## config.mk

```make
export PLATFORM = asap7
export DESIGN_NAME = onchip_sram_port_arbiter
export DESIGN_NICKNAME = d
export VERILOG_FILES = /design/src/rtl/onchip_sram_port_arbiter.sv
export SDC_FILE = /design/constraint.sdc
export NUM_CORES = 1
export LEC_CHECK = 0
export ABC_AREA = 1
export ABC_CLOCK_PERIOD_IN_PS = 270
export BUFFER_PORTS_ARGS = -buffer_cell BUFx4_ASAP7_75t_R
export CAP_MARGIN = 15
export CORE_AREA = 1.2 1.2 14.2 14.4
export CORNER = TC
export DETAILED_ROUTE_END_ITERATION = 16
export DIE_AREA = 0 0 15.4 15.6
export PLACE_DENSITY = 0.78
export SYNTH_ARGS = -nofsm -noshare
export SYNTH_HDL_FRONTEND = slang
export SYNTH_SLANG_ARGS = --single-unit
```

## constraint.sdc

```tcl
# times in ps, capacitances in fF
create_clock -name clk -period 270 [get_ports clk]
set_input_delay 13.5 -clock clk [delete_from_list [all_inputs] [get_ports clk]]
set_output_delay 13.5 -clock clk [all_outputs]
set_load 1 [all_outputs]
```

## src/rtl/onchip_sram_port_arbiter.sv

```systemverilog
// onchip_sram_port_arbiter
// Round-robin arbiter sharing the 64-bit (s2) port of the on-chip SRAM
// between two Avalon-MM masters. Supports single accesses and fixed-length
// incrementing bursts (1..MAX_BURST beats, addresses wrap modulo 2**ADDR_W).
//
// Ports:
//   clk, reset           : clock and synchronous active-high reset
//   mN_address/read/write/burstcount/writedata/byteenable : master N command
//   mN_waitrequest       : command/beat of master N not accepted this cycle
//   mN_readdata/readdatavalid : read return to master N (latency 1)
//   ram_address/chipselect/write/writedata/byteenable/clken : to SRAM s2
//   ram_readdata         : from SRAM s2 (read latency 1)
module onchip_sram_port_arbiter #(
  parameter int ADDR_W    = 6,
  parameter int DATA_W    = 64,
  parameter int BE_W      = 8,
  parameter int BURST_W   = 4,
  parameter int MAX_BURST = 8
) (
  input  logic               clk,
  input  logic               reset,
  input  logic [ADDR_W-1:0]  m0_address,
  input  logic               m0_read,
  input  logic               m0_write,
  input  logic [BURST_W-1:0] m0_burstcount,
  input  logic [DATA_W-1:0]  m0_writedata,
  input  logic [BE_W-1:0]    m0_byteenable,
  output logic               m0_waitrequest,
  output logic [DATA_W-1:0]  m0_readdata,
  output logic               m0_readdatavalid,
  input  logic [ADDR_W-1:0]  m1_address,
  input  logic               m1_read,
  input  logic               m1_write,
  input  logic [BURST_W-1:0] m1_burstcount,
  input  logic [DATA_W-1:0]  m1_writedata,
  input  logic [BE_W-1:0]    m1_byteenable,
  output logic               m1_waitrequest,
  output logic [DATA_W-1:0]  m1_readdata,
  output logic               m1_readdatavalid,
  output logic [ADDR_W-1:0]  ram_address,
  output logic               ram_chipselect,
  output logic               ram_write,
  output logic [DATA_W-1:0]  ram_writedata,
  output logic [BE_W-1:0]    ram_byteenable,
  output logic               ram_clken,
  input  logic [DATA_W-1:0]  ram_readdata
);

  typedef enum logic [1:0] {IDLE, WR_BURST, RD_BURST} state_t;

  state_t               state_q, state_d;
  logic                 last_grant_q, last_grant_d;
  logic                 owner_q, owner_d;
  logic [BURST_W-1:0]   beats_q, beats_d;   // beats still to issue after current
  logic [ADDR_W-1:0]    addr_q, addr_d;     // address of next burst beat
  logic                 rv_valid_q, rv_valid_d;
  logic                 rv_tag_q, rv_tag_d;

  // Per-master views indexed by master number.
  logic [1:0]           rd_req, wr_req, req, accept;
  logic [ADDR_W-1:0]    m_addr [2];
  logic [BURST_W-1:0]   m_bc   [2];
  logic [DATA_W-1:0]    m_wd   [2];
  logic [BE_W-1:0]      m_be   [2];

  logic                 gnt;
  logic [BURST_W-1:0]   gnt_beats;
  logic                 issue, issue_we, issue_tag;

  assign rd_req    = {m1_read, m0_read};
  assign wr_req    = {m1_write, m0_write};
  assign req       = rd_req | wr_req;
  assign m_addr[0] = m0_address;    assign m_addr[1] = m1_address;
  assign m_bc[0]   = m0_burstcount; assign m_bc[1]   = m1_burstcount;
  assign m_wd[0]   = m0_writedata;  assign m_wd[1]   = m1_writedata;
  assign m_be[0]   = m0_byteenable; assign m_be[1]   = m1_byteenable;

  function automatic logic [BURST_W-1:0] clamp_beats(input logic [BURST_W-1:0] bc);
    if (bc == '0)
      return BURST_W'(1);
    else if (bc > BURST_W'(MAX_BURST))
      return BURST_W'(MAX_BURST);
    else
      return bc;
  endfunction

  // On a tie the master not granted last wins; a lone requester always wins.
  assign gnt       = (&req) ? ~last_grant_q : req[1];
  assign gnt_beats = clamp_beats(m_bc[gnt]);

  // State register
  always_ff @(posedge clk) begin
    if (reset) begin
      state_q      <= IDLE;
      last_grant_q <= 1'b1;
      owner_q      <= 1'b0;
      beats_q      <= '0;
      addr_q       <= '0;
      rv_valid_q   <= 1'b0;
      rv_tag_q     <= 1'b0;
    end else begin
      state_q      <= state_d;
      last_grant_q <= last_grant_d;
      owner_q      <= owner_d;
      beats_q      <= beats_d;
      addr_q       <= addr_d;
      rv_valid_q   <= rv_valid_d;
      rv_tag_q     <= rv_tag_d;
    end
  end

  // Next-state logic
  always_comb begin
    state_d      = state_q;
    last_grant_d = last_grant_q;
    owner_d      = owner_q;
    beats_d      = beats_q;
    addr_d       = addr_q;
    case (state_q)
      IDLE: begin
        if (|req) begin
          last_grant_d = gnt;
          owner_d      = gnt;
          addr_d       = m_addr[gnt] + ADDR_W'(1);
          beats_d      = gnt_beats - BURST_W'(1);
          if (gnt_beats > BURST_W'(1))
            state_d = wr_req[gnt] ? WR_BURST : RD_BURST;
        end
      end
      RD_BURST: begin
        addr_d  = addr_q + ADDR_W'(1);
        beats_d = beats_q - BURST_W'(1);
        if (beats_q == BURST_W'(1))
          state_d = IDLE;
      end
      WR_BURST: begin
        // A beat only advances when the owner actually presents write data.
        if (wr_req[owner_q]) begin
          addr_d  = addr_q + ADDR_W'(1);
          beats_d = beats_q - BURST_W'(1);
          if (beats_q == BURST_W'(1))
            state_d = IDLE;
        end
      end
      default: state_d = IDLE;
    endcase
  end

  // Output logic. Nothing is issued while reset is high so a burst is cut
  // off in the very cycle reset is seen.
  always_comb begin
    issue          = 1'b0;
    issue_we       = 1'b0;
    issue_tag      = gnt;
    accept         = '0;
    ram_address    = addr_q;
    ram_writedata  = '0;
    ram_byteenable = '1;
    if (!reset) begin
      case (state_q)
        IDLE: begin
          if (|req) begin
            issue          = 1'b1;
            issue_we       = wr_req[gnt];   // read+write counts as write
            ram_address    = m_addr[gnt];
            ram_writedata  = m_wd[gnt];
            ram_byteenable = m_be[gnt];
            accept[gnt]    = 1'b1;
          end
        end
        RD_BURST: begin
          issue     = 1'b1;
          issue_tag = owner_q;
        end
        WR_BURST: begin
          issue_tag = owner_q;
          if (wr_req[owner_q]) begin
            issue           = 1'b1;
            issue_we        = 1'b1;
            ram_writedata   = m_wd[owner_q];
            ram_byteenable  = m_be[owner_q];
            accept[owner_q] = 1'b1;
          end
        end
        default: ;
      endcase
    end
  end

  // One-stage return pipe matching the RAM read latency.
  assign rv_valid_d = issue & ~issue_we;
  assign rv_tag_d   = issue_tag;

  assign ram_chipselect   = issue;
  assign ram_write        = issue_we;
  assign ram_clken        = 1'b1;

  assign m0_waitrequest   = req[0] & ~accept[0] & ~reset;
  assign m1_waitrequest   = req[1] & ~accept[1] & ~reset;
  assign m0_readdata      = ram_readdata;
  assign m1_readdata      = ram_readdata;
  assign m0_readdatavalid = rv_valid_q & ~rv_tag_q & ~reset;
  assign m1_readdatavalid = rv_valid_q &  rv_tag_q & ~reset;

endmodule
```

# ---- After elaboration in Yosys (flattened, before gate mapping)
# Cells that the tools add are included.
dict set report op_classes {
  n_mux 64
  bitwise 18
  n_eq_ne 6
  n_lt_le_gt_ge 8
  reduce_logical 11
  add_sub_neg 4
}
# cell count
set op_table {}
lappend op_table {{2-to-1 mux 64 bit} 9}
lappend op_table {{case mux 64 bit (2 select lines)} 1}
lappend op_table {{2-to-1 mux 8 bit} 9}
lappend op_table {{2-to-1 mux 6 bit} 8}
lappend op_table {{2-to-1 mux 4 bit} 7}
lappend op_table {{case mux 6 bit (3 select lines)} 1}
lappend op_table {{2-to-1 mux 2 bit} 8}
lappend op_table {{case mux 8 bit (2 select lines)} 1}
lappend op_table {{2-to-1 mux 1 bit} 13}
lappend op_table {{adder 6 x 1 -> 6 bit, second input constant} 2}
lappend op_table {{case mux 4 bit (3 select lines)} 1}
lappend op_table {{AND 1 bit} 9}
lappend op_table {{subtractor 4 x 1 -> 4 bit, second input constant} 2}
lappend op_table {{inequality test 2 bit, second input constant} 3}
lappend op_table {{NOT 1 bit} 6}
lappend op_table {{case mux 2 bit (3 select lines)} 1}
lappend op_table {{AND reduction 3 bit} 2}
lappend op_table {{== test 4 x 1 -> 1 bit, second input constant} 1}
lappend op_table {{>= comparator 2 bit, second input constant} 2}
lappend op_table {{greater-than comparator 4 x 1 -> 1 bit, second input constant} 1}
lappend op_table {{greater-than comparator 4 bit, second input constant} 1}
lappend op_table {{logical NOT 4 bit} 1}
lappend op_table {{less-than comparator 1 x 2 -> 1 bit, second input constant} 2}
lappend op_table {{NOT 1 -> 2 bit} 2}
lappend op_table {{13 further kinds} 18}
dict set report word_totals {
  ff_bits 16
  elab_cells 118
  output_inout_bits 213
  input_bits 234
}

# ---- Depth between registers and ports, before layout
# Gate-level depths: netlist of run 1.
dict set report depth {
  ltp_word 14
  ltp_mapped 10
  ltp_nobuf 10
}

# ---- Worst setup path before layout of run 1
# No wires, ideal clock.
dict set report synth_timing {
  path_kind {register -> output}
  from {register state_q[0]}
  to {output ram_writedata[0]}
  t_required_ps 256.5
  slack_ps -35.6
  n_path_buf 2
  t_arrival_ps 292.1
  path_stages_with_launch 11
  cell_sequence {DFFHQNx1 > NAND2x1 > INVx2 > AND2x2 > INVx1 > OA21x2 > BUFx3 > INVx3 > BUFx3 > AO21x1 > AND2x2}
}
dict set report synth_between {
  elab_chain_cells 3
  elab_cells_between_ends 4
  classes_between {eq/ne (1); mux (2); reduce/logical (1)}
}
# item line_no
set synth_rtl {}
lappend synth_rtl {{start, declared} 51} ;# state_t state_q, state_d;
lappend synth_rtl {{start signal, assigned} 102} ;# state_q <= state_d;
lappend synth_rtl {{== test 2 x 1 -> 1 bit / logical NOT 2 bit (equally long branches)} 160} ;# case (state_q)
lappend synth_rtl {{case mux 64 bit (2 select lines) (*)} 160}
lappend synth_rtl {{2-to-1 mux 64 bit (*)} 159} ;# if (!reset) begin
lappend synth_rtl {{end, declared} 43} ;# output logic [DATA_W-1:0] ram_writedata,
# Mark *: on every way between the ends. The rest lies on a longest branch, timed or not.

# ---- Worst setup path in the final report of run 1
dict set report layout_timing {
  from {register state_q[1]}
  to {output ram_writedata[29]}
}
# Same word-level chain as after synthesis.

==> impl_results.md, run 1 <==
* DR pass1 iterations at 2
* Layout area overhead at 54.8%
* Clk sinks at 16
* H-tree Lvls at 1
* RSZ-0062 raised after global routing: yes
* Total power draw at 1500 uW
* First-pass GRT wire length at 2.84 mm
* Final setup vio count at 95
* Die height at 15.6 um
* P per Cell Area at 18400 nW/um2
* CP startpoint kind: flop
* Failing checks: setup timing
* Required time of the worst setup path at 257 ps
* HPWL Detailed at 1.60 mm
* Hold crit path type: in2reg
* PortBufs at 253
* Critical path data arrival time at 334 ps
* Max Cap Viol at 0
* Post-synthesis compound-gate area fraction at 28.3%
* Inst Count DP at 814
* Sequential-to-total area share from yosys stat at 8.88%
* Maximum clock path buffer count at 2
* Post-synthesis cell count at 565
* DR WL/cell at 2.35 um
* Die ar. at 240 um2
* Sw frac at 38.9%
* Die width at 15.4 um
* Starting Density at 31.4%
* Main combinational cell family by area after synthesis: simple AND/OR/NAND/NOR gates
* Switching power at 582 uW
* Flops & latches, synth at 16
* FILL cells at 830
* Share of layout cells above drive strength 1 at 70.0%
* Row cnt at 48
* Fin. Hold Viols at 0
* Avg Inst Size Synth at 0.0930 um2
* CTS tree: done
* Final WL at 1.96 mm
* Slew @ Worst Pin at 82.7 ps
* DR iter-0 viols at 66
* Slew Limit Fails at 0
* Seq pwr share at 10.6%
* DRT antenna net count at 0
* GRT overflow at 0
* Status: finished, violations left
* Final Cycle Share at 129%
* Minimum clock period at 347 ps
* Peak VDD IR at 4.88 mV
* Yosys Warn Count at 1
* Nets@finish at 975
* Via count at 5401
* I/O pin total at 447
* CTS buffer count at 3
* Clk_skew at 2.24 ps
* # DRC at 0
* XOR/XNOR Fraction of Synth Area at 1.22%
* Later-pin clock latency in the skew report at 51 ps
* Setup WS pre-CTS at -25.4 ps
* Ant. Diodes at 0
* CP max FO at 9
* Global placement routability congestion at 0.562
* Core Area at 167 um2
* Adder-cell share of the synthesized area at 0%
* Largest net degree at the start of global routing at 51
* GRT Overall Usage at 9.22%
* Vias in the first global route at 5057
* Post-synthesis simple-gate area fraction at 36.1%
* Synthesized cell area at 52.5 um2
* Clock slew at reported path FFs at 21 ps
* Layout Cells excl Fill at 836
* Leakage at 0.0914 uW
* Fmax at 2880 MHz
* Syn nets at 799
* Slew HR at 74.2%
* Critical path class: reg2out
* P_int at 914 uW
* Final worst setup slack at -77.4 ps
* Cell variety after synth at 31
* Clock power frac at 3.5%
* Gate power share at 85.9%
* Vias per cell at 6.46
* CTS Root Buffer Type: BUFx4
* Worst Setup End Kind: primary output
logic make-up (layout without fill, tap and decap cells):
group                  after synthesis  count (layout)
buffers and inverters              186             361
flip-flops                          16              16
AND/OR/NAND/NOR                    208             208
XOR/XNOR                             4               4
other                                1               1
AO/OA/AOI/OAI                      150             150
per-layer routing:
layer  global-route usage, %  routed length (um)
M3                      16.2                 787
M4                      4.51                 258
M5                      3.21                 148
M6                      2.98                  65
M7                         0                   0
M2                      19.6                 702
power groups by stage:
stage / clock, uW / sequential (uW) / combinational, uW
2_1_floorplan: 0 / 158 / 804
6_report: 52.1 / 159 / 1290
4_1_cts: 53.1 / 159 / 1220
3_5_place_dp: 0 / 162 / 1120
3_3_place_gp: 0 / 162 / 1110
5_1_grt: 54.5 / 161 / 1340
metrics by stage:
stage / TNS, ps / cell area [um2] / utilization [%] / hold slack (ps)
after floorplan: -1645 / 53.5 / - / 39.4
after global placement: -1235 / 75.3 / 45.0 / 27.0
after detailed placement: -1375 / 75.3 / 45.0 / 27.0
after CTS: -5701 / 78.9 / 47.2 / 5.38
after global routing: -6849 / 81.4 / 48.6 / 5.39
final: -5935 / 81.4 / 48.6 / 6.10
flip-flops by register name, summed over array words and instances (netlist names):
signal        cells
beats_q           4
last_grant_q      1
owner_q           1
addr_q            6
rv_valid_q        1
rv_tag_q          1
state_q           2
worst paths after layout:
kind / startpoint / to / slack (ps) / cells after the start
max: state_q[1] / ram_writedata[29] / -77 / 11
min: reset / addr_q[2] / 6 / 3
max reg2reg: state_q[0] / beats_q[3] / -38 / 12
min reg2reg: addr_q[4] / addr_q[4] / 69 / 2
what timing repair did:
action | 4_1_cts | 5_1_grt
pin swaps | 22 | 15
setup buffers | 8 | 5
hold buffers | 1 | 0
gates resized for setup | 60 | 43
cloned | 2 | 5
hold endpoints to repair | 2 | 0
setup endpoints to repair | 94 | 95
synthesized netlist by cell type (all sizes together):
master  number  share of area [%]
DFFHQN      16                8.9
AOI211       1               0.33
AND4         1               0.19
AND2       131                 22
XNOR2        3               0.92
OA21        16                3.1
AND3         9                1.5
NOR3         1               0.31
OR3          9                1.5
INV         31                2.9
XOR2         1               0.31
BUF        155                 23
NOR2        36                6.4
NAND3        4                1.2
OAI21       17                3.8
TIEHI        1              0.083
OAI22        1               0.28
AO21        88                 15
OA211        5                1.1
AOI21       19                4.2
AO22         3               0.75
NAND2       17                3.1
final cells by class:
| cell class | count | area, um2 | share of cell area [%] |
|---|---|---|---|
| Sequential cell | 16 | 4.67 | 5.73 |
| Tap cell | 96 | 2.80 | 3.44 |
| Timing Repair inverter | 2 | 0.190 | 0.233 |
| Clock buffer | 4 | 0.423 | 0.520 |
| Tie cell | 1 | 0.0437 | 0.0538 |
| Multi-Input combinational cell | 362 | 35.9 | 44.1 |
| Timing Repair Buffer | 324 | 35.4 | 43.6 |
| Inverter | 31 | 1.88 | 2.31 |
critical path: stages (launching register included):
cell and delay, ps:
DFFHQNx1 67, INVx2 17, NOR2x2 14, INVx2 10, OR3x1 29, AND2x4 27
INVx8 14, BUFx6f 22, AND2x2 20, AO21x1 15, AND2x2 19, BUFx4 24
placed cells by master (no fill, tap or decap), types with 2 or more instances in the layout:
| master | Yosys | final |
|---|---|---|
| OAI21x1 | 17 | 17 |
| BUFx12f | 0 | 9 |
| BUFx3 | 7 | 42 |
| AO21x1 | 86 | 85 |
| AND3x1 | 9 | 8 |
| AND2x2 | 130 | 116 |
| BUFx4f | 0 | 4 |
| BUFx4 | 0 | 237 |
| AO21x2 | 2 | 3 |
| AOI21x1 | 19 | 19 |
| XNOR2x2 | 3 | 3 |
| NOR2x1 | 32 | 28 |
| OA211x2 | 5 | 5 |
| OA21x2 | 16 | 16 |
| INVx3 | 1 | 3 |
| INVx6 | 1 | 2 |
| AND2x4 | 1 | 15 |
| BUFx6f | 6 | 35 |
| AO22x1 | 3 | 2 |
| INVx8 | 0 | 2 |
| INVx1 | 25 | 18 |
| NAND2x1 | 15 | 11 |
| INVx2 | 4 | 6 |
| NOR2x2 | 4 | 8 |
| OR3x1 | 9 | 9 |
| NAND3x1 | 4 | 4 |
| DFFHQNx1 | 16 | 16 |
| NAND2x2 | 2 | 6 |
(Power assumes the default switching activity.)
==> run 2: changes to the inputs <==
--- a/config.mk
+++ b/config.mk
@@ -7,13 +7,13 @@
 export LEC_CHECK = 0
 export ABC_AREA = 1
 export ABC_CLOCK_PERIOD_IN_PS = 270
-export BUFFER_PORTS_ARGS = -buffer_cell BUFx4_ASAP7_75t_R
 export CAP_MARGIN = 15
-export CORE_AREA = 1.2 1.2 14.2 14.4
+export CORE_AREA = 1.2 1.2 14 14.2
 export CORNER = TC
 export DETAILED_ROUTE_END_ITERATION = 16
-export DIE_AREA = 0 0 15.4 15.6
-export PLACE_DENSITY = 0.78
+export DIE_AREA = 0 0 15.2 15.4
+export DONT_BUFFER_PORTS = 1
+export PLACE_DENSITY = 0.56
 export SYNTH_ARGS = -nofsm -noshare
 export SYNTH_HDL_FRONTEND = slang
 export SYNTH_SLANG_ARGS = --single-unit
==> run 2 against run 1 <==
  * The flow still finishes with violations (setup timing)
  * Worst hold slack got worse by 1.7 ps
  * Maximum frequency up 6.0%
  * Largest cell class unchanged
  * Flip-flop and latch count stayed put
  * Power is 15% lower
  * Design area is 33% lower
  * Critical endpoint is now ram_writedata[56]
  * Die area shrank 2.6%
==> impl_results.md, run 2 (synthesized netlist as in run 1, its figures left out) <==
* Status: finished, violations left
* Failing checks: setup timing
* PortBufs at 0
* Later-pin clock latency in the skew report at 51 ps
* Clk sinks at 16
* H-tree Lvls at 1
* Final setup TNS at -4165 ps
* Die height at 15.4 um
* GRT Overall Usage at 8.71%
* Layout Cells excl Fill at 585
* Final WL at 1.85 mm
* Reg2reg start: state_q[0]
* Leakage at 0.0533 uW
* Top reg by flops: addr_q
* CTS buffer count at 3
* Die width at 15.2 um
* Final worst setup slack at -57.6 ps
* Peak VDD IR at 3.47 mV
* Starting Density at 32.5%
* Slew HR at 63.8%
* FILL cells at 757
* DRT antenna net count at 0
* RSZ-0062 raised after global routing: yes
* Most common cell after layout, fill and taps aside: AND2x2
* Vias in the first global route at 4106
* Inst Count DP at 549
* Share of layout cells above drive strength 1 at 55.8%
* DR iter-0 viols at 63
* Clk_skew at 2.47 ps
* P per Cell Area at 23500 nW/um2
* Worst hold path cell count at 3
* Ant. Diodes at 0
* Slew Limit Fails at 0
* R2R cell count at 12
* Minimum clock period at 328 ps
* Layout area overhead at 3.22%
* Reg2reg end: addr_q[3]
* M3 WL post-DR at 729 um
* Maximum clock path buffer count at 2
* Final setup vio count at 94
* Global placement routability congestion at 0.580
* # DRC at 0
* Critical path data arrival time at 314 ps
* Max reg flops at 6
* Largest net degree at the start of global routing at 83
* Fmax at 3050 MHz
* Clock slew at reported path FFs at 21 ps
* Commonest non-fill, non-tap cells in the layout: AND2x2 (122), AO21x1 (85), BUFx3 (46)
* Sequential Area at 4.67 um2
* Nets@finish at 726
* I/O pin total at 447
* CTS Root Buffer Type: BUFx4
* HPWL Detailed at 1.50 mm
* CTS tree: done
* Fin. Hold Viols at 0
* Footprint of the multi-input gates at 35.9 um2
* GRT overflow at 0
* Required time of the worst setup path at 257 ps
* Registers with the most flip-flops: addr_q: 6 flops, beats_q: 4 flops, state_q: 2 flops
* DR WL/cell at 3.16 um
* Endpoint, Worst Hold: owner_q
* Core Area at 162 um2
* Row cnt at 47
* CP max FO at 5
* Hold crit path type: in2reg
* WL M2 at 584 um
* Worst Setup End Kind: primary output
* Slew @ Worst Pin at 116 ps
* Final Cycle Share at 121%
* M4 WL at 357 um
* Vias per cell at 7.49
* Reg2reg setup slack at -46 ps
* Die ar. at 234 um2
* First-pass GRT wire length at 2.55 mm
* Hold Path Origin: reset
* CP startpoint kind: flop
* Critical path class: reg2out
* DR pass1 iterations at 2
* Max Cap Viol at 0
* Via count at 4380
run 2: changes by cell type in the layout (fill, tap and decap cells not counted), sizes merged:
cell / delta
INV: +2
BUF: -252
AND3: +1
run 2: routing by layer:
metal  vias up  GRT usage (%)
M4         205           6.49
M5          98           3.51
M2        2111           16.7
M3         419           15.4
M7           -              0
M1        1545              -
M6           2           1.75
run 2: worst max-delay path, stage by stage (launching register included):
cell	delay [ps]
DFFHQNx1	59
BUFx3	26
NAND2x2	13
INVx3	13
AND2x4	22
INVx3	6
OA21x2	31
BUFx3	26
INVx4	10
AO21x1	29
AND2x2	26
run 2: power by group:
group          internal [uW]  switching [uW]
combinational            560             506
clock                   26.9            24.1
sequential               125            29.7
run 2: final cells by class:
class	count	share of cell area, %
tie cells	1	0.0806
well taps	94	5.05
flip-flops and latches	16	8.60
repair buffers	72	15.0
multi-input cells	363	66.1
clock buffers	4	0.780
repair inverters	4	0.833
inverters	31	3.58
run 2: how the worst max path moves through the flow:
stage / endpoint / from
after global placement: ram_writedata[56] / state_q[0]
after global routing: ram_writedata[47] / state_q[1]
final: ram_writedata[56] / state_q[1]
after floorplan: ram_writedata[10] / last_grant_q
after CTS: ram_writedata[47] / state_q[1]
after detailed placement: ram_writedata[56] / state_q[0]
run 2: through the flow:
step / power [uW] / hold slack, ps / instance area, um2 / setup WS [ps] / utilization (%)
finish: 1270 / 4.39 / 54.2 / -57.6 / 33.5
global route: 1330 / 5.96 / 54.2 / -65.2 / 33.5
CTS: 1250 / 5.44 / 53.3 / -52.9 / 33.0
detailed placement: 1040 / 11.0 / 48.1 / -31.9 / 29.8
global placement: 1030 / 10.6 / 48.1 / -31.0 / 29.8
floorplan: 962 / 39.4 / 53.5 / -25.3 / -
run 2: repair_timing:
action	4_1_cts	5_1_grt
hold endpoints to repair	10	0
pin swaps	33	25
setup endpoints to repair	90	94
gates resized for setup	53	15
gates cloned	4	2
hold buffers	3	0
setup buffers	20	6
